This design was run with modified .lib files in place of the original ASAP7 PDK's. Gate delays, capacitances and power were changed (see the excerpt below), so these are not the results of the original ASAP7. The PDK's .lef, .gds and wire RC files are unchanged.

<file path="config.mk">
export PLATFORM = asap7
export DESIGN_NAME = mem_bus_ctrl_flat
export DESIGN_NICKNAME = d
export VERILOG_FILES = /design/src/rtl/mem_bus_ctrl_pkg.sv /design/src/rtl/mem_bus_ctrl_if.sv /design/src/rtl/mem_bus_ctrl_req_fsm.sv /design/src/rtl/mem_bus_ctrl.sv /design/src/flat_wrapper.sv
export SDC_FILE = /design/constraint.sdc
export NUM_CORES = 1
export LEC_CHECK = 0
export BUFFER_PORTS_ARGS = -buffer_cell BUFx2_ASAP7_75t_R
export CAP_MARGIN = 25
export CORE_AREA = 1 1 15.9 17.6
export CORNER = TC
export CTS_CLUSTER_DIAMETER = 20
export CTS_CLUSTER_SIZE = 12
export DETAILED_ROUTE_END_ITERATION = 10
export DIE_AREA = 0 0 16.9 18.6
export GPL_TIMING_DRIVEN = 0
export PLACE_DENSITY = 0.78
export SLEW_MARGIN = 20
export SYNTH_ARGS = -nofsm -noshare
export SYNTH_HDL_FRONTEND = slang
export SYNTH_HIERARCHICAL = 1
export SYNTH_MINIMUM_KEEP_SIZE = 0
export SYNTH_SLANG_ARGS = --single-unit
export TC_NLDM_LIB_FILES = /design/modified/asap7sc7p5t_AO_RVT_TT_nldm_211120.lib /design/modified/asap7sc7p5t_INVBUF_RVT_TT_nldm_220122.lib /design/modified/asap7sc7p5t_OA_RVT_TT_nldm_211120.lib /design/modified/asap7sc7p5t_SIMPLE_RVT_TT_nldm_211120.lib /design/modified/asap7sc7p5t_SEQ_RVT_TT_nldm_220123.lib
export TNS_END_PERCENT = 50
</file>
<file path="constraint.sdc">
# times in ps, capacitances in fF
create_clock -name clk -period 690 [get_ports clk]
set_clock_uncertainty 5 [all_clocks]
set_input_delay 103.5 -clock clk [delete_from_list [all_inputs] [get_ports clk]]
set_output_delay 103.5 -clock clk [all_outputs]
set_load 2 [all_outputs]
</file>
<file path="src/rtl/mem_bus_ctrl_pkg.sv">
// Shared definitions for the multi-cycle MIPS memory stage:
// FSM state encoding, opcode constants, alignment helper.
package mem_bus_ctrl_pkg;

   typedef enum logic [1:0] {
      IDLE = 2'b00,
      BUSY = 2'b01,
      DONE = 2'b10
   } state_t;

   localparam logic [5:0] OP_RTYPE = 6'h00;
   localparam logic [5:0] OP_J     = 6'h02;
   localparam logic [5:0] OP_BEQ   = 6'h04;
   localparam logic [5:0] OP_LW    = 6'h23;
   localparam logic [5:0] OP_SW    = 6'h2b;

   function automatic logic word_aligned(input logic [1:0] lo);
      return lo == 2'b00;
   endfunction

endpackage

</file>
<file path="src/rtl/mem_bus_ctrl_if.sv">
// Unified instruction/data memory bus with a ready handshake.
// master = memory stage, slave = memory.
interface mem_bus_ctrl_if #(
   parameter int AW = 32,
   parameter int DW = 32
);
   logic [AW-1:0] mem_addr;
   logic [DW-1:0] mem_wdata;
   logic [DW-1:0] mem_rdata;
   logic          mem_rd;
   logic          mem_wr;
   logic          mem_ready;

   modport master (
      output mem_addr,
      output mem_wdata,
      output mem_rd,
      output mem_wr,
      input  mem_rdata,
      input  mem_ready
   );

   modport slave (
      input  mem_addr,
      input  mem_wdata,
      input  mem_rd,
      input  mem_wr,
      output mem_rdata,
      output mem_ready
   );
endinterface

</file>
<file path="src/rtl/mem_bus_ctrl_req_fsm.sv">
// Request sequencer: state, timeout counter, strobes,
// stall and sticky error for one transaction per micro-step.
module mem_req_fsm
   import mem_bus_ctrl_pkg::*;
#(
   parameter int TIMEOUT = 15,
   parameter int CW      = 4
) (
   input  logic clk,
   input  logic rst,
   input  logic MemRd,
   input  logic MemWr,
   input  logic misaligned,
   input  logic mem_ready,
   output logic mem_rd,
   output logic mem_wr,
   output logic stall,
   output logic err,
   output logic start,
   output logic load
);

   localparam logic [CW-1:0] TMO = CW'(TIMEOUT);

   state_t        state;
   logic [CW-1:0] cnt;
   logic [CW-1:0] cnt_nxt;
   logic          req;

   assign req     = MemRd | MemWr;
   assign cnt_nxt = cnt + 1'b1;
   assign start   = (state == IDLE) && req;
   assign load    = (state == BUSY) && mem_ready && mem_rd;

   always_comb begin
      stall = 1'b0;
      unique case (state)
         IDLE:    stall = req;
         BUSY:    stall = 1'b1;
         default: stall = 1'b0;
      endcase
   end

   always_ff @(posedge clk or posedge rst) begin
      if (rst) begin
         state  <= IDLE;
         cnt    <= '0;
         mem_rd <= 1'b0;
         mem_wr <= 1'b0;
         err    <= 1'b0;
      end else begin
         unique case (state)
            IDLE: begin
               cnt <= '0;
               if (req) begin
                  if (misaligned) begin
                     err   <= 1'b1;
                     state <= DONE;
                  end else begin
                     mem_rd <= MemRd & ~MemWr;
                     mem_wr <= MemWr;
                     state  <= BUSY;
                     if (MemRd & MemWr)
                        err <= 1'b1;
                  end
               end
            end
            BUSY: begin
               if (mem_ready) begin
                  mem_rd <= 1'b0;
                  mem_wr <= 1'b0;
                  cnt    <= '0;
                  state  <= DONE;
               end else if (cnt_nxt == TMO) begin
                  // abort: the memory never answered
                  err    <= 1'b1;
                  mem_rd <= 1'b0;
                  mem_wr <= 1'b0;
                  cnt    <= '0;
                  state  <= DONE;
               end else begin
                  cnt <= cnt_nxt;
               end
            end
            DONE:    state <= IDLE;
            default: state <= IDLE;
         endcase
      end
   end

endmodule

</file>
<file path="src/rtl/mem_bus_ctrl.sv">
// Memory-side stage of the multi-cycle MIPS datapath:
// address mux, IR/MDR and bus address/data registers.
module mem_bus_ctrl
   import mem_bus_ctrl_pkg::*;
#(
   parameter int AW      = 32,
   parameter int DW      = 32,
   parameter int TIMEOUT = 15,
   parameter int CW      = 4
) (
   input  logic          clk,
   input  logic          rst,
   input  logic          MemRd,
   input  logic          MemWr,
   input  logic          IorD,
   input  logic          IRWr,
   input  logic [AW-1:0] PC,
   input  logic [AW-1:0] ALUOut,
   input  logic [DW-1:0] B,
   mem_bus_ctrl_if.master bus,
   output logic [DW-1:0] IR,
   output logic [DW-1:0] MDR,
   output logic [5:0]    Op,
   output logic          stall,
   output logic          err
);

   logic [AW-1:0] addr;
   logic          misaligned;
   logic          start;
   logic          load;
   logic          irwr_q;
   logic          rd_q;
   logic          wr_q;

   assign addr       = IorD ? ALUOut : PC;
   assign misaligned = ~word_aligned(addr[1:0]);
   assign bus.mem_rd = rd_q;
   assign bus.mem_wr = wr_q;
   assign Op         = IR[31:26];

   mem_req_fsm #(
      .TIMEOUT (TIMEOUT),
      .CW      (CW)
   ) u_fsm (
      .clk        (clk),
      .rst        (rst),
      .MemRd      (MemRd),
      .MemWr      (MemWr),
      .misaligned (misaligned),
      .mem_ready  (bus.mem_ready),
      .mem_rd     (rd_q),
      .mem_wr     (wr_q),
      .stall      (stall),
      .err        (err),
      .start      (start),
      .load       (load)
   );

   always_ff @(posedge clk or posedge rst) begin
      if (rst) begin
         bus.mem_addr  <= '0;
         bus.mem_wdata <= '0;
         irwr_q        <= 1'b0;
         IR            <= '0;
         MDR           <= '0;
      end else begin
         if (start) begin
            bus.mem_addr  <= addr;
            bus.mem_wdata <= B;
            irwr_q        <= IRWr;
         end
         if (load) begin
            MDR <= bus.mem_rdata;
            if (irwr_q)
               IR <= bus.mem_rdata;
         end
      end
   end

endmodule
</file>
<file path="src/flat_wrapper.sv">
// flat-port wrapper written by rule: the top's interface ports become plain ports
module mem_bus_ctrl_flat import mem_bus_ctrl_pkg::*;
#(
   parameter int AW      = 32,
   parameter int DW      = 32,
   parameter int TIMEOUT = 15,
   parameter int CW      = 4
)
  (clk, rst, MemRd, MemWr, IorD, IRWr, PC, ALUOut, B, IR, MDR, Op, stall, err, bus_mem_addr, bus_mem_wdata, bus_mem_rd, bus_mem_wr, bus_mem_rdata, bus_mem_ready);
  mem_bus_ctrl_if #(.AW(AW), .DW(DW)) bus_i ();
  input  logic clk;
  input  logic rst;
  input  logic MemRd;
  input  logic MemWr;
  input  logic IorD;
  input  logic IRWr;
  input  logic [AW-1:0] PC;
  input  logic [AW-1:0] ALUOut;
  input  logic [DW-1:0] B;
  output logic [DW-1:0] IR;
  output logic [DW-1:0] MDR;
  output logic [5:0] Op;
  output logic stall;
  output logic err;
  output wire logic [$bits(bus_i.mem_addr)-1:0] bus_mem_addr;
  output wire logic [$bits(bus_i.mem_wdata)-1:0] bus_mem_wdata;
  output wire logic [$bits(bus_i.mem_rd)-1:0] bus_mem_rd;
  output wire logic [$bits(bus_i.mem_wr)-1:0] bus_mem_wr;
  input wire logic [$bits(bus_i.mem_rdata)-1:0] bus_mem_rdata;
  input wire logic [$bits(bus_i.mem_ready)-1:0] bus_mem_ready;
  assign bus_mem_addr = bus_i.mem_addr;
  assign bus_mem_wdata = bus_i.mem_wdata;
  assign bus_mem_rd = bus_i.mem_rd;
  assign bus_mem_wr = bus_i.mem_wr;
  assign bus_i.mem_rdata = bus_mem_rdata;
  assign bus_i.mem_ready = bus_mem_ready;
  mem_bus_ctrl #(.AW(AW), .DW(DW), .TIMEOUT(TIMEOUT), .CW(CW)) u_core (.clk(clk), .rst(rst), .MemRd(MemRd), .MemWr(MemWr), .IorD(IorD), .IRWr(IRWr), .PC(PC), .ALUOut(ALUOut), .B(B), .bus(bus_i), .IR(IR), .MDR(MDR), .Op(Op), .stall(stall), .err(err));
endmodule
</file>
<file path="asap7_excerpts/config.mk">
# Excerpt of asap7/config.mk
# The design's config.mk overrides what is set with ?=.
export DONT_USE_CELLS          = *x1p*_ASAP7* *xp*_ASAP7*
export DONT_USE_CELLS          += SDF* ICG*
export MIN_ROUTING_LAYER       ?= M2
export MIN_CLK_ROUTING_LAYER   ?= M4
export MAX_ROUTING_LAYER       ?= M7
</file>
<file path="asap7_excerpts/tech.lef">
# Excerpt of asap7/lef/asap7_tech_1x_201209.lef
LAYER M2
  TYPE ROUTING ;
  DIRECTION HORIZONTAL ;
  WIDTH 0.018 ;
  PITCH 0.045 0.036 ;
END M2
LAYER M3
  TYPE ROUTING ;
  DIRECTION VERTICAL ;
  PITCH 0.036 ;
  WIDTH 0.018 ;
END M3
LAYER M4
  TYPE ROUTING ;
  DIRECTION HORIZONTAL ;
  PITCH 0.048 ;
  WIDTH 0.024 ;
END M4
LAYER M5
  TYPE ROUTING ;
  DIRECTION VERTICAL ;
  PITCH 0.048 ;
  WIDTH 0.024 ;
END M5
LAYER M6
  TYPE ROUTING ;
  DIRECTION HORIZONTAL ;
  PITCH 0.064 ;
  WIDTH 0.032 ;
END M6
LAYER M7
  TYPE ROUTING ;
  DIRECTION VERTICAL ;
  PITCH 0.064 ;
  WIDTH 0.032 ;
  TYPE ROUTING ;
  DIRECTION VERTICAL ;
END M7
# Excerpt of asap7/lef/asap7sc7p5t_28_R_1x_220121a.lef
SITE asap7sc7p5t
  CLASS CORE ;
  SIZE 0.054 BY 0.270 ;
END asap7sc7p5t
</file>
<file path="asap7_excerpts/setRC.tcl">
# Excerpt of asap7/setRC.tcl
# Resistance in kohm and capacitance in fF, per um of wire. Final timing uses extracted values instead.
set_layer_rc -layer M2 -resistance 4.62311E-02 -capacitance 1.84542E-01
set_layer_rc -layer M3 -resistance 3.63251E-02 -capacitance 1.53955E-01
set_layer_rc -layer M4 -resistance 2.03083E-02 -capacitance 1.89434E-01
set_layer_rc -layer M5 -resistance 1.93005E-02 -capacitance 1.71593E-01
set_layer_rc -layer M6 -resistance 1.18619E-02 -capacitance 1.76146E-01
set_layer_rc -layer M7 -resistance 1.25311E-02 -capacitance 1.47030E-01
set_wire_rc -signal -resistance 3.23151E-02 -capacitance 1.73323E-01
set_wire_rc -clock -resistance 5.13971E-02 -capacitance 1.44549E-01
</file>
<file path="asap7_excerpts/modified/cells.lib">
/* modified .lib (not the original values) */
/* Excerpt of the modified library that the flow read. Cells: for some kinds of gate, the type with
   the most total area after synthesis (run 1). It also covers part of the worst setup path after
   synthesis (run 1). Some of that path's arcs have their delay table, with only the index points
   near the path's slews and loads. Of an arc's conditions, only those that set its delay on the
   path are kept. Further tables are examples, with their first few index points only. All files
   have the units and conditions of the first. Everything else is left out. */
/* /design/modified/asap7sc7p5t_AO_RVT_TT_nldm_211120.lib (modified) */
library (asap7sc7p5t_AO_RVT_TT_nldm_211120) {
  delay_model : table_lookup;
  capacitive_load_unit (1,ff);
  leakage_power_unit : "1pW";
  time_unit : "1ps";
  voltage_unit : "1V";
  input_threshold_pct_fall : 50;
  input_threshold_pct_rise : 50;
  nom_voltage : 0.7;
  output_threshold_pct_fall : 50;
  output_threshold_pct_rise : 50;
  slew_lower_threshold_pct_fall : 10;
  slew_lower_threshold_pct_rise : 10;
  slew_upper_threshold_pct_fall : 90;
  slew_upper_threshold_pct_rise : 90;
  lu_table_template (delay_template_7x7_x1) {
    variable_1 : input_net_transition;
    variable_2 : total_output_net_capacitance;
  }
  cell (AOI21x1_ASAP7_75t_R) {
    area : 0.11664;
    leakage_power () {
      value : 76.1754;
    }
    pin (Y) {
      direction : output;
      function : "(!A1 * !B) + (!A2 * !B)";
      timing () {
        related_pin : "A1";
        timing_sense : negative_unate;
        timing_type : combinational;
        cell_rise (delay_template_7x7_x1) {
          index_1 ("5, 10, 20");
          index_2 ("0.36, 0.72, 1.44");
          values ( \
            "8.88191, 10.5429, 13.7346", \
            "10.2376, 11.8829, 15.0936", \
            "12.2605, 14.2411, 17.8091" \
          );
        }
      }
    }
    pin (A1) {
      direction : input;
      capacitance : 0.867766;
    }
    pin (A2) {
      direction : input;
      capacitance : 0.751365;
    }
    pin (B) {
      direction : input;
      capacitance : 0.884809;
    }
  }
}
/* /design/modified/asap7sc7p5t_INVBUF_RVT_TT_nldm_220122.lib (modified) */
library (asap7sc7p5t_INVBUF_RVT_TT_nldm_211120) {
  lu_table_template (delay_template_7x7_x1) {
    variable_1 : input_net_transition;
    variable_2 : total_output_net_capacitance;
  }
  cell (BUFx2_ASAP7_75t_R) {
    area : 0.0729;
    leakage_power () {
      value : 120.055;
    }
    pin (Y) {
      direction : output;
      function : "A";
    }
    pin (A) {
      direction : input;
      capacitance : 0.507565;
    }
  }
  cell (BUFx3_ASAP7_75t_R) {
    area : 0.08748;
    pin (Y) {
      direction : output;
      function : "A";
      timing () {
        related_pin : "A";
        timing_sense : positive_unate;
        timing_type : combinational;
        cell_fall (delay_template_7x7_x1) {
          index_1 ("20, 40");
          index_2 ("2.88, 5.76");
          values ( \
            "31.0226, 35.8052", \
            "39.1137, 44.0549" \
          );
        }
      }
    }
    pin (A) {
      direction : input;
      capacitance : 0.59811;
    }
  }
  cell (BUFx6f_ASAP7_75t_R) {
    area : 0.1458;
    pin (Y) {
      direction : output;
      function : "A";
      timing () {
        related_pin : "A";
        timing_sense : positive_unate;
        timing_type : combinational;
        cell_fall (delay_template_7x7_x1) {
          index_1 ("10, 20, 40, 80");
          index_2 ("5.76, 11.52");
          values ( \
            "25.5183, 30.3406", \
            "30.053, 34.8758", \
            "37.8909, 42.8813", \
            "48.785, 53.9836" \
          );
        }
      }
    }
    pin (A) {
      direction : input;
      capacitance : 1.14273;
    }
  }
  cell (INVx1_ASAP7_75t_R) {
    area : 0.04374;
    leakage_power () {
      value : 29.6721;
    }
    pin (Y) {
      direction : output;
      function : "!A";
      timing () {
        related_pin : "A";
        timing_sense : negative_unate;
        timing_type : combinational;
        cell_rise (delay_template_7x7_x1) {
          index_1 ("10, 20, 40");
          index_2 ("1.44, 2.88, 5.76");
          values ( \
            "18.8178, 28.0469, 46.5556", \
            "24.7351, 34.2867, 52.5812", \
            "33.5317, 45.7425, 64.7383" \
          );
        }
      }
    }
    pin (A) {
      direction : input;
      capacitance : 0.669522;
    }
  }
}
/* /design/modified/asap7sc7p5t_OA_RVT_TT_nldm_211120.lib (modified) */
library (asap7sc7p5t_OA_RVT_TT_nldm_211120) {
  lu_table_template (delay_template_7x7_x1) {
    variable_1 : input_net_transition;
    variable_2 : total_output_net_capacitance;
  }
  power_lut_template (power_template_7x7_x1) {
    variable_1 : input_transition_time;
    variable_2 : total_output_net_capacitance;
  }
  cell (OA21x2_ASAP7_75t_R) {
    area : 0.10206;
    leakage_power () {
      value : 119.141;
    }
    pin (Y) {
      direction : output;
      function : "(A1 * B) + (A2 * B)";
      timing () {
        related_pin : "B";
        timing_sense : positive_unate;
        timing_type : combinational;
        when : "(A1 * !A2)";
        cell_rise (delay_template_7x7_x1) {
          index_1 ("5, 10, 20");
          index_2 ("1.44, 2.88");
          values ( \
            "24.8438, 29.0364", \
            "26.1557, 30.3463", \
            "28.7649, 32.9489" \
          );
        }
      }
      internal_power () {
        related_pin : "B";
        when : "(!A1 * A2)";
        rise_power (power_template_7x7_x1) {
          index_1 ("5, 10");
          index_2 ("1.44, 2.88, 5.76");
          values ( \
            "0.106412, 0.111554, 0.116771", \
            "0.104143, 0.109131, 0.114481" \
          );
        }
      }
    }
    pin (A1) {
      direction : input;
      capacitance : 0.582418;
    }
    pin (A2) {
      direction : input;
      capacitance : 0.614136;
    }
    pin (B) {
      direction : input;
      capacitance : 0.601287;
    }
  }
}
/* /design/modified/asap7sc7p5t_SIMPLE_RVT_TT_nldm_211120.lib (modified) */
library (asap7sc7p5t_SIMPLE_RVT_TT_nldm_211120) {
  lu_table_template (delay_template_7x7_x1) {
    variable_1 : input_net_transition;
    variable_2 : total_output_net_capacitance;
  }
  power_lut_template (power_template_7x7_x1) {
    variable_1 : input_transition_time;
    variable_2 : total_output_net_capacitance;
  }
  cell (AND2x2_ASAP7_75t_R) {
    area : 0.08748;
    leakage_power () {
      value : 89.8716;
    }
    pin (Y) {
      direction : output;
      function : "(A * B)";
    }
    pin (A) {
      direction : input;
      capacitance : 0.512326;
    }
    pin (B) {
      direction : input;
      capacitance : 0.557901;
    }
  }
  cell (AND4x1_ASAP7_75t_R) {
    area : 0.10206;
    pin (Y) {
      direction : output;
      function : "(A * B * C * D)";
      timing () {
        related_pin : "B";
        timing_sense : positive_unate;
        timing_type : combinational;
        cell_rise (delay_template_7x7_x1) {
          index_1 ("10, 20, 40");
          index_2 ("0.72, 1.44");
          values ( \
            "52.6066, 60.1271", \
            "56.5551, 64.0575", \
            "64.5001, 72.0909" \
          );
        }
      }
    }
    pin (A) {
      direction : input;
      capacitance : 0.630297;
    }
    pin (B) {
      direction : input;
      capacitance : 0.585672;
    }
    pin (C) {
      direction : input;
      capacitance : 0.582262;
    }
    pin (D) {
      direction : input;
      capacitance : 0.601846;
    }
  }
  cell (NAND2x1_ASAP7_75t_R) {
    area : 0.08748;
    leakage_power () {
      value : 66.6019;
    }
    pin (Y) {
      direction : output;
      function : "(!A) + (!B)";
      timing () {
        related_pin : "A";
        timing_sense : negative_unate;
        timing_type : combinational;
        cell_rise (delay_template_7x7_x1) {
          index_1 ("10, 20, 40");
          index_2 ("0.72, 1.44, 2.88");
          values ( \
            "13.3018, 16.6694, 23.0078", \
            "17.3258, 20.63, 27.0469", \
            "23.4646, 27.8523, 35.3597" \
          );
        }
      }
      internal_power () {
        related_pin : "B";
        rise_power (power_template_7x7_x1) {
          index_1 ("5, 10");
          index_2 ("0.72, 1.44");
          values ( \
            "0.0988865, 0.10282", \
            "0.0949962, 0.0980781" \
          );
        }
      }
    }
    pin (A) {
      direction : input;
      capacitance : 1.109;
    }
    pin (B) {
      direction : input;
      capacitance : 1.10917;
    }
  }
  cell (NOR2x1_ASAP7_75t_R) {
    area : 0.08748;
    leakage_power () {
      value : 50.0583;
    }
    pin (Y) {
      direction : output;
      function : "(!A * !B)";
      timing () {
        related_pin : "A";
        timing_sense : negative_unate;
        timing_type : combinational;
        cell_rise (delay_template_7x7_x1) {
          index_1 ("5, 10");
          index_2 ("0.72, 1.44");
          values ( \
            "9.30614, 12.1194", \
            "10.8138, 13.6492" \
          );
        }
      }
    }
    pin (A) {
      direction : input;
      capacitance : 0.781061;
    }
    pin (B) {
      direction : input;
      capacitance : 0.7934;
    }
  }
  cell (OR3x1_ASAP7_75t_R) {
    area : 0.08748;
    leakage_power () {
      value : 63.2234;
    }
    pin (Y) {
      direction : output;
      function : "(A) + (B) + (C)";
      timing () {
        related_pin : "A";
        timing_sense : positive_unate;
        timing_type : combinational;
        cell_rise (delay_template_7x7_x1) {
          index_1 ("5, 10, 20");
          index_2 ("0.72, 1.44");
          values ( \
            "19.5579, 24.0565", \
            "22.0212, 26.5113", \
            "26.2474, 30.7484" \
          );
        }
      }
    }
    pin (A) {
      direction : input;
      capacitance : 0.461377;
    }
    pin (B) {
      direction : input;
      capacitance : 0.431388;
    }
    pin (C) {
      direction : input;
      capacitance : 0.431611;
    }
  }
  cell (TIEHIx1_ASAP7_75t_R) {
    area : 0.04374;
    leakage_power () {
      value : 0.832991;
    }
    pin (H) {
      direction : output;
      function : "1";
    }
  }
}
/* /design/modified/asap7sc7p5t_SEQ_RVT_TT_nldm_220123.lib (modified) */
library (asap7sc7p5t_SEQ_RVT_TT_nldm_220123) {
  lu_table_template (delay_template_7x7) {
    variable_1 : input_net_transition;
    variable_2 : total_output_net_capacitance;
  }
  power_lut_template (passive_power_template_7x1) {
    variable_1 : input_transition_time;
  }
  cell (DFFASRHQNx1_ASAP7_75t_R) {
    area : 0.37908;
    leakage_power () {
      value : 213.531;
    }
    pin (QN) {
      direction : output;
      function : "IQN";
      timing () {
        related_pin : "CLK";
        timing_sense : non_unate;
        timing_type : rising_edge;
        cell_fall (delay_template_7x7) {
          index_1 ("5, 10, 20");
          index_2 ("0.72, 1.44, 2.88");
          values ( \
            "63.8259, 70.9223, 82.0036", \
            "65.9139, 73.0266, 84.1134", \
            "70.0099, 77.1246, 88.2136" \
          );
        }
      }
    }
    pin (CLK) {
      direction : input;
      capacitance : 0.407351;
      internal_power () {
        when : "(!D * !RESETN * !SETN * !QN)";
        rise_power (passive_power_template_7x1) {
          index_1 ("5, 10, 20");
          values ( \
            "0.229632, 0.227133, 0.222936" \
          );
        }
      }
    }
    pin (D) {
      direction : input;
      capacitance : 0.494278;
    }
    pin (RESETN) {
      direction : input;
      capacitance : 0.651015;
    }
    pin (SETN) {
      direction : input;
      capacitance : 0.949916;
    }
    ff (IQN,IQNN) {
      clear : "!SETN";
      clocked_on : "CLK";
      next_state : "!D";
      preset : "!RESETN";
    }
  }
}
</file>
Results with the modified .lib:
== Use of the excerpt's cells after synthesis (run 1) ==
{| class="wikitable"
|+ Cells by type
! cell !! number !! area (um2)
|-
| DFFASRHQNx1 || 138 || 52.313
|-
| OA21x2 || 100 || 10.206
|-
| NAND2x1 || 100 || 8.748
|-
| INVx1 || 173 || 7.567
|-
| AOI21x1 || 34 || 3.966
|-
| OR3x1 || 37 || 3.237
|-
| BUFx2 || 29 || 2.114
|-
| BUFx3 || 11 || 0.962
|-
| BUFx6f || 4 || 0.583
|-
| NOR2x1 || 4 || 0.350
|-
| AND2x2 || 3 || 0.262
|-
| AND4x1 || 1 || 0.102
|-
| TIEHIx1 || 2 || 0.087
|-
| other types (13) || 52 || 5.847
|-
| all cells || 688 || 96.345
|}

== Cell delays on the worst setup path before layout (run 1) ==
No wires, ideal clock.

* Path type: reg-to-reg
* Clock arrival at the launching flip-flop: 0.0 ps

{| class="wikitable"
|+ Arc by arc
! cell !! arc !! edges !! input slew (ps) !! fanout !! output load (fF) !! arc delay (ps) !! arrival at the output (ps)
|-
| DFFASRHQNx1 || CLK to QN || rise to fall || 0.0 || 1 || 0.60 || 60.5 || 60.5
|-
| BUFx3 || A to Y || fall to fall || 24.5 || 7 || 5.26 || 36.8 || 97.4
|-
| INVx1 || A to Y || fall to rise || 21.3 || 3 || 1.48 || 25.6 || 123.0
|-
| AND4x1 || B to Y || rise to rise || 29.9 || 1 || 1.29 || 66.5 || 189.4
|-
| INVx2 || A to Y || rise to fall || 37.7 || 7 || 4.01 || 31.5 || 220.9
|-
| BUFx3 || A to Y || fall to fall || 35.2 || 10 || 5.67 || 41.9 || 262.8
|-
| BUFx6f || A to Y || fall to fall || 22.9 || 10 || 10.68 || 35.3 || 298.2
|-
| NAND2x1 || A to Y || fall to rise || 21.8 || 1 || 0.60 || 17.3 || 315.5
|-
| OA21x2 || B to Y || rise to rise || 18.9 || 1 || 0.49 || 25.7 || 341.2
|}

* Arrival time: 341.2 ps
* Required time: 661.8 ps
* Setup slack: 320.6 ps

Results with the modified .lib:
==> results of run 1 <==
cells in the final DEF, fill, tap and decap left out:
cell type                netlist  layout
BUFx2_ASAP7_75t_R             29     300
INVx1_ASAP7_75t_R            173     172
DFFASRHQNx1_ASAP7_75t_R      138     138
TIEHIx1_ASAP7_75t_R            2     138
NAND2x1_ASAP7_75t_R          100     100
OA21x2_ASAP7_75t_R           100     100
OR3x1_ASAP7_75t_R             37      37
OA211x2_ASAP7_75t_R           34      34
AOI21x1_ASAP7_75t_R           34      34
BUFx10_ASAP7_75t_R             0      16
BUFx3_ASAP7_75t_R             11      11
INVx2_ASAP7_75t_R              1       7
INVx3_ASAP7_75t_R              1       6
BUFx12f_ASAP7_75t_R            0       5
NOR2x1_ASAP7_75t_R             4       4
BUFx6f_ASAP7_75t_R             4       4
OAI21x1_ASAP7_75t_R            4       4
INVx4_ASAP7_75t_R              1       3
BUFx8_ASAP7_75t_R              0       3
AND2x2_ASAP7_75t_R             3       3
OR4x1_ASAP7_75t_R              2       2
AO21x1_ASAP7_75t_R             2       2
OAI22x1_ASAP7_75t_R            2       2
BUFx4_ASAP7_75t_R              0       1
AND3x2_ASAP7_75t_R             1       1
OR3x2_ASAP7_75t_R              1       1
OR2x2_ASAP7_75t_R              1       1
OR5x1_ASAP7_75t_R              1       1
AO32x1_ASAP7_75t_R             1       1
AND4x1_ASAP7_75t_R             1       1
kinds of logic (layout without fill, tap and decap cells):
logic type	Yosys count	count (layout)
buf+inv	220	528
compound gates	177	177
simple gates	151	151
flops	138	138
other cells	2	138
power by group through the flow:
stage,Sequential [mW],Combinational [mW],Clock (mW)
detailed placement,0.374,0.352,0
CTS,0.368,0.353,0.175
finish,0.368,0.349,0.173
global route,0.373,0.373,0.183
global placement,0.375,0.346,0
floorplan,0.368,0.232,0
synth_stat cells:
| cell type | count | share of area (%) |
|---|---|---|
| AND2x2_ASAP7_75t_R | 3 | 0.27 |
| AND3x2_ASAP7_75t_R | 1 | 0.11 |
| AND4x1_ASAP7_75t_R | 1 | 0.11 |
| AO21x1_ASAP7_75t_R | 2 | 0.18 |
| AO32x1_ASAP7_75t_R | 1 | 0.12 |
| AOI21x1_ASAP7_75t_R | 34 | 4.1 |
| BUFx2_ASAP7_75t_R | 29 | 2.2 |
| BUFx3_ASAP7_75t_R | 11 | 1.0 |
| BUFx6f_ASAP7_75t_R | 4 | 0.61 |
| DFFASRHQNx1_ASAP7_75t_R | 138 | 54 |
| INVx1_ASAP7_75t_R | 173 | 7.9 |
| INVx2_ASAP7_75t_R | 1 | 0.061 |
| INVx3_ASAP7_75t_R | 1 | 0.076 |
| INVx4_ASAP7_75t_R | 1 | 0.091 |
| NAND2x1_ASAP7_75t_R | 100 | 9.1 |
| NOR2x1_ASAP7_75t_R | 4 | 0.36 |
| OA211x2_ASAP7_75t_R | 34 | 4.1 |
| OA21x2_ASAP7_75t_R | 100 | 11 |
| OAI21x1_ASAP7_75t_R | 4 | 0.48 |
| OAI22x1_ASAP7_75t_R | 2 | 0.30 |
| OR2x2_ASAP7_75t_R | 1 | 0.091 |
| OR3x1_ASAP7_75t_R | 37 | 3.4 |
| OR3x2_ASAP7_75t_R | 1 | 0.11 |
| OR4x1_ASAP7_75t_R | 2 | 0.21 |
| OR5x1_ASAP7_75t_R | 1 | 0.12 |
| TIEHIx1_ASAP7_75t_R | 2 | 0.091 |
final cells by class:
class                           count  area (µm²)
Clock inverter                     12      0.8019
Buffer                             44       3.660
Timing Repair Buffer              276       21.07
Sequential cell                   138       52.31
Inverter                          176       7.829
Tie cell                          138       6.036
Tap cell                          122       3.558
Fill cell                        1322       112.9
Clock buffer                       20       3.893
Multi-Input combinational cell    328       32.50
stage by stage:
step / std cells / instance area (µm²) / util [%]
after global routing: 1254 / 131.7 / 53.83
final: 1254 / 131.7 / 53.83
after global placement: 1217 / 125.6 / 51.36
after CTS: 1254 / 131.7 / 53.83
after floorplan: 824 / 102.3 / -
after detailed placement: 1222 / 127.0 / 51.91
state kept, by name (all words and copies together) (netlist names):
register,flops
u_core/u_fsm/state,2
u_core/u_fsm/err,1
u_core/bus.mem_addr,32
u_core/IR,32
u_core/bus.mem_wdata,32
u_core/u_fsm/mem_rd,1
u_core/u_fsm/mem_wr,1
u_core/u_fsm/cnt,4
u_core/MDR,32
u_core/irwr_q,1
worst max path at each step:
stage,start,to,slack [ps],depth (start not counted)
global route,u_core/u_fsm/state[1]$_DFFE_PP0P_,stall,254,3
CTS,u_core/u_fsm/state[1]$_DFFE_PP0P_,stall,266,3
global placement,rst,u_core/IR[6]$_DFFE_PP0P_,-94,2
floorplan,rst,u_core/IR[0]$_DFFE_PP0P_,85,1
detailed placement,u_core/u_fsm/state[0]$_DFFE_PP0P_,u_core/MDR[3]$_DFFE_PP0P_,278,8
finish,u_core/u_fsm/state[0]$_DFFE_PP0P_,u_core/MDR[3]$_DFFE_PP0P_,266,8
layer usage:
metal  vias up  share of wire (%)  global-route usage [%]
M1        2840                  -                       -
M2        3895                 35                   19.09
M3         565                 46                   16.97
M4         154                 14                   5.057
M5           2                6.0                   3.489
M6           0                  0                       0
M7           -                  0                       0
==> run_results.csv, run 1 <==
group,metric,value,unit
synthesis,ys_ff_latch,138,
drt,drt-m2-wl,801,µm
synthesis,combinational_family_with_the_most_area_after_synthesis,"compound AO/OA/AOI/OAI gates",
placed_design,dp_slack,278.0,ps
global_route,gr-total-overflow,0,
power_and_ir_drop,p_int,0.5288,mW
synthesis,synthAdderAreaFrac,0,%
run,max_cap_violations,0,
timing,timing_hold_violations_final,0,
cts,cts_inserted_buffers,17,
timing,max_slew_headroom,62.66,%
placed_design,gp_congestion,0.5638,
synthesis,postSynthAreaPerCell,0.1400,µm²
power_and_ir_drop,switchingPower,0.3601,mW
synthesis,synth.cell_area,96.35,µm²
drt,drc_errors,0,
synthesis,seq_area_frac_synth,54.30,%
critical_path,cp_common_cell,"BUFx3_ASAP7_75t_R",
placed_design,hpwl,1876,µm
timing,finalSetupViolations,0,
critical_path,critical_path.startpoint_type,"flip-flop",
cts,htree_levels,4,
critical_path,critical_path.endpoint_type,"flip-flop",
drt,dr_wl_m3,1060,µm
critical_path,path_delay_family,"buffers and inverters",
critical_path,critPathArrivalTime,504,ps
critical_path,timing.critical_path.slowest_cell_delay,76,ps
timing,layout_setup_ws,265.9,ps
finish,design.final.nets,1254,
outcome,outcome,"finished clean",
floorplan,initial_core_utilization,39.39,%
drt,routedWlPerCell,1.848,µm
finish,fraction_of_layout_cells_with_a_size_suffix_above_1,43.82,%
critical_path,worst-endpoint-required,770,ps
critical_path,r2r_cells,8,
synthesis,synth.distinct_cells,26,
critical_path,ff2ff_setup_slack,266,ps
synthesis,synthesis.instances,688,
cts,cts_hold_repair.buffers,0,
timing,final_min_period_over_clock_period,61.46,%
floorplan,num_io_pins,273,
critical_path,critical_r2r_capture,"u_core/MDR[3]$_DFFE_PP0P_",
cts,worst_setup_hold_path_clk_slew,20,ps
floorplan,fp.dieArea,314.3,µm²
critical_path,path_cells,"BUFx3, INVx1, AND4x1, INVx2, BUFx3, BUFx6f, NAND2x1, OA21x2",
drt,drt-initial-drc-count,160,
synthesis,synth-compound-area-share,19.92,%
global_route,grt_pass1_vias,7067,
cts,tritoncts,"built",
drt,m4RoutedLength,314,µm
floorplan,chipHeight,18.60,µm
synthesis,synth_xor_area_share,0,%
power_and_ir_drop,irDropWorstVdd,2224,µV
timing,finalHoldWorstSlack,10.15,ps
timing,final.setup.tns,0,ps
timing,transition_time_at_the_pin_with_the_least_slew_margin,119.5,ps
synthesis,synth-simple-area-share,13.82,%
timing,timing_max_transition_violations_final,0,
cts,tritoncts_num_sinks,138,
power_and_ir_drop,clock_power_share,19.4,%
timing,finalCriticalPeriod,424.1,ps
min_path,timing.hold.worst.class,"in2async",
cts,post_cts.repair.setup_buffers,0,
cts,cts.root.buffer_cell,"BUFx4_ASAP7_75t_R",
critical_path,setup.worst_path.class,"reg2reg",
power_and_ir_drop,comb_power_share,39.2,%
floorplan,floorplan.rows,61,
drt,antenna_violating_nets_post_route,0,
synthesis,yosysWarningCount,34,
floorplan,design.core.area,244.6,µm²
timing,fmax,2358,MHz
critical_path,timing.critical_path.fanout_max,10,
drt,route.detailed.vias_per_inst,5.946,
cts,cts_resized,0,
global_route,wire_length_of_the_first_global_routing_pass,3595,µm
critical_path,critical_path_buf_inv_count,5,
drt,drt_pass1_iterations,4,
cts,maximum_buffer_depth_of_the_clock_tree,2,
finish,total_inserted_antenna_cells,0,
floorplan,die_w,16.90,µm
drt,dr_vias,7456,
timing,setup_repair_after_global_routing_missed_its_margin,"no",
global_route,largest_net_degree_at_the_start_of_global_routing,27,
drt,total_wire_length,2317,µm
power_and_ir_drop,total_power,0.8890,mW
placed_design,port_bufs,271,
power_and_ir_drop,total_leakage_power,71.17,nW
critical_path,critical-path-slowest-cell,"AND4x1_ASAP7_75t_R",
cts,clk-insertion-delay-late,111,ps
power_and_ir_drop,power.density,6752,nW/µm²
critical_path,reg_to_reg_startpoint,"u_core/u_fsm/state[0]$_DFFE_PP0P_",
finish,syn_to_final_growth,36.65,%
power_and_ir_drop,power_share_of_the_sequential_group,41.4,%
global_route,globalRouteTotalUtil,8.979,%
power_and_ir_drop,switching_power_as_a_share_of_total_power,40.51,%
Note: power is estimated with default switching activity, not from simulation.
==> run 2, diff against run 1 <==
--- a/config.mk
+++ b/config.mk
@@ -14,7 +14,7 @@
 export DETAILED_ROUTE_END_ITERATION = 10
 export DIE_AREA = 0 0 16.9 18.6
 export GPL_TIMING_DRIVEN = 0
-export PLACE_DENSITY = 0.78
+export PLACE_DENSITY = 0.8
 export SLEW_MARGIN = 20
 export SYNTH_ARGS = -nofsm -noshare
 export SYNTH_HDL_FRONTEND = slang
==> constraint.sdc (replaced) <==
# times in ps, capacitances in fF
create_clock -name clk -period 381 [get_ports clk]
set_clock_uncertainty 5 [all_clocks]
set_input_delay 57.15 -clock clk [delete_from_list [all_inputs] [get_ports clk]]
set_output_delay 57.15 -clock clk [all_outputs]
set_load 2 [all_outputs]
Results with the modified .lib:
==> run 2 against run 1 <==
Compared with the run above:
- the run now ends with setup timing unresolved
- via count rose by 15%
- maximum frequency up 11%
- non-clock buffer count is 208 higher
- sequential power rose by 82%
- utilization up 6.4 points
- die area stayed put
- flip-flop and latch count did not move
- critical path type unchanged
- register-to-register slack worse by 270 ps
==> run_results.csv, run 2 (same netlist as run 1, synthesis figures left out) <==
group,metric,value,unit
outcome,outcome,"finished, violations left",
outcome,failed_checks,"setup timing",
finish,design.final.nets,1462,
timing,timing_max_transition_violations_final,0,
floorplan,floorplan.rows,61,
drt,total_wire_length,2635,µm
drt,dr_vias,8596,
drt,routedWlPerCell,1.802,µm
timing,setup_repair_after_global_routing_missed_its_margin,"yes",
timing,layout_setup_ws,-0.9065,ps
min_path,hold_depth,4,
critical_path,cp_common_cell,"INVx2_ASAP7_75t_R",
finish,utilization_after_layout,60.25,%
drt,m4RoutedLength,313,µm
cts,tritoncts_num_sinks,138,
drt,drt_pass1_iterations,3,
critical_path,critical_path.startpoint_type,"flip-flop",
global_route,grt_pass1_vias,8464,
placed_design,port_bufs,271,
critical_path,critPathArrivalTime,462,ps
floorplan,die_w,16.90,µm
critical_path,setup.worst_path.class,"reg2reg",
floorplan,initial_core_utilization,39.39,%
floorplan,chipHeight,18.60,µm
floorplan,fp.dieArea,314.3,µm²
timing,max_slew_headroom,62.60,%
critical_path,critical_path.endpoint_type,"flip-flop",
timing,timing_hold_violations_final,0,
drt,route.detailed.vias_per_inst,5.880,
placed_design,hpwl,1873,µm
critical_path,critical-path-slowest-cell,"DFFASRHQNx1_ASAP7_75t_R",
drt,drc_errors,0,
timing,fmax,2618,MHz
finish,most-common-layout-cells,"BUFx2_ASAP7_75t_R, INVx1_ASAP7_75t_R, DFFASRHQNx1_ASAP7_75t_R, TIEHIx1_ASAP7_75t_R, OA21x2_ASAP7_75t_R",
critical_path,path_cells,"INVx2, AND4x1, INVx2, BUFx6f, BUFx12f, NAND2x1, OA21x2",
drt,drt-m2-wl,867,µm
critical_path,critical_path_buf_inv_count,4,
floorplan,num_io_pins,273,
placed_design,dp_slack,-32.23,ps
critical_path,reg_to_reg_startpoint,"u_core/u_fsm/state[0]$_DFFE_PP0P_",
finish,mostFrequentLayoutCell,"BUFx2_ASAP7_75t_R",
critical_path,r2r_cells,7,
timing,finalCriticalPeriod,381.9,ps
global_route,globalRouteTotalUtil,10.18,%
cts,clk-insertion-delay-late,108,ps
cts,htree_levels,4,
critical_path,timing.critical_path.fanout_max,8,
drt,drt-initial-drc-count,138,
cts,maximum_buffer_depth_of_the_clock_tree,2,
finish,syn_to_final_growth,52.95,%
global_route,wire_length_of_the_first_global_routing_pass,4134,µm
timing,transition_time_at_the_pin_with_the_least_slew_margin,119.7,ps
critical_path,critPathLaunch,"u_core/u_fsm/state[0]$_DFFE_PP0P_",
timing,finalSetupViolations,1,
critical_path,path_delay_family,"buffers and inverters",
critical_path,timing.critical_path.slowest_cell_delay,85,ps
drt,topRoutingLayerUsed,"M5",
global_route,largest_net_degree_at_the_start_of_global_routing,53,
power_and_ir_drop,irDropWorstVdd,3934,µV
critical_path,ff2ff_setup_slack,-0.9,ps
cts,worst_setup_hold_path_clk_slew,20,ps
critical_path,crit_end,"u_core/MDR[10]$_DFFE_PP0P_",
finish,fraction_of_layout_cells_with_a_size_suffix_above_1,52.91,%
run,max_cap_violations,0,
finish,total_inserted_antenna_cells,0,
cts,tritoncts,"built",
power_and_ir_drop,power.density,11310,nW/µm²
power_and_ir_drop,total_leakage_power,85.68,nW
placed_design,gp_congestion,0.5664,
critical_path,logic_depth_of_the_worst_path_buffers_included,7,
timing,final_min_period_over_clock_period,100.2,%
drt,dr_wl_m3,1307,µm
floorplan,design.core.area,244.6,µm²
cts,cts.root.buffer_cell,"BUFx4_ASAP7_75t_R",
cts,cts_inserted_buffers,17,
global_route,gr-total-overflow,0,
min_path,timing.hold.worst.class,"in2reg",
critical_path,critical_r2r_capture,"u_core/MDR[10]$_DFFE_PP0P_",
critical_path,worst-endpoint-required,461,ps
drt,antenna_violating_nets_post_route,0,
run 2: cell count changes in the layout (fill, tap and decap cells not counted), moves of 2 or more:
cell and change:
INVx1_ASAP7_75t_R -2, INVx2_ASAP7_75t_R -2, INVx4_ASAP7_75t_R -2, BUFx2_ASAP7_75t_R +201, BUFx4f_ASAP7_75t_R +3, BUFx12f_ASAP7_75t_R -4
NAND2x2_ASAP7_75t_R +3, BUFx3_ASAP7_75t_R +5, NAND2x1_ASAP7_75t_R -3, BUFx6f_ASAP7_75t_R +2, INVx3_ASAP7_75t_R +3
run 2: power breakdown:
part | internal [mW] | switching [mW]
Combinational | 0.277 | 0.404
Clock | 0.152 | 0.164
Sequential | 0.558 | 0.112
Total | 0.987 | 0.680
run 2: timing repair:
action | CTS | global route
endpoints found under the setup margin | 64 | 120
gates resized for setup | 11 | 11
pin swaps | 1 | 4
gates cloned | 1 | 1
setup buffers | 3 | 2
hold buffers | 205 | 0
endpoints found under the hold margin | 145 | 0
run 2: worst register-to-register path, delay by kind of cell, from the launching register on:
kind | cells | stage delay [ps]
compound gates | 1 | 28
buf+inv | 4 | 149
flops | 1 | 85
simple gates | 2 | 93
run 2: layout make-up:
class,count,area (µm²)
clock buffers,21,3.966
flip-flops and latches,138,52.31
inverters,176,7.917
tie cells,138,6.036
multi-input cells,328,32.67
well taps,122,3.558
clock inverters,11,0.8019
repair buffers,485,36.19
fillers,1196,97.22
plain buffers,43,3.907
run 2: worst min-delay path by stage:
stage                                              from                             endpoint  slack, ps
detailed placement  u_core/bus.mem_addr[30]$_DFFE_PP0P_  u_core/bus.mem_addr[30]$_DFFE_PP0P_         62
finish                                            MemWr      u_core/u_fsm/mem_wr$_DFFE_PP0P_          7
global route                              bus_mem_ready      u_core/u_fsm/cnt[0]$_DFFE_PP0P_          2
CTS                                       bus_mem_ready         u_core/u_fsm/err$_DFFE_PP0P_        0.8
floorplan                                           rst      u_core/u_fsm/cnt[0]$_DFFE_PP0P_         52
global placement    u_core/bus.mem_addr[17]$_DFFE_PP0P_  u_core/bus.mem_addr[17]$_DFFE_PP0P_         61
run 2: stage by stage:
stage | TNS (ps) | instances | hold WS, ps | instance area (µm²) | total power [mW]
detailed placement | -1276 | 1219 | 62.10 | 126.5 | 1.313
finish | -0.9065 | 1462 | 6.905 | 147.4 | 1.667
global route | -410.3 | 1462 | 2.155 | 147.4 | 1.736
CTS | -209.0 | 1460 | 0.7915 | 146.9 | 1.665
global placement | -4806 | 1217 | 61.35 | 125.6 | 1.303
floorplan | 0 | 824 | 52.39 | 102.3 | 1.084
run 2: layer usage:
layer  up-vias  global-route usage, %
M1        3256                      -
M2        4587                  20.75
M5           0                  3.721
M7           -                      0
M6           0                      0
M3         605                  21.23
M4         148                  4.318
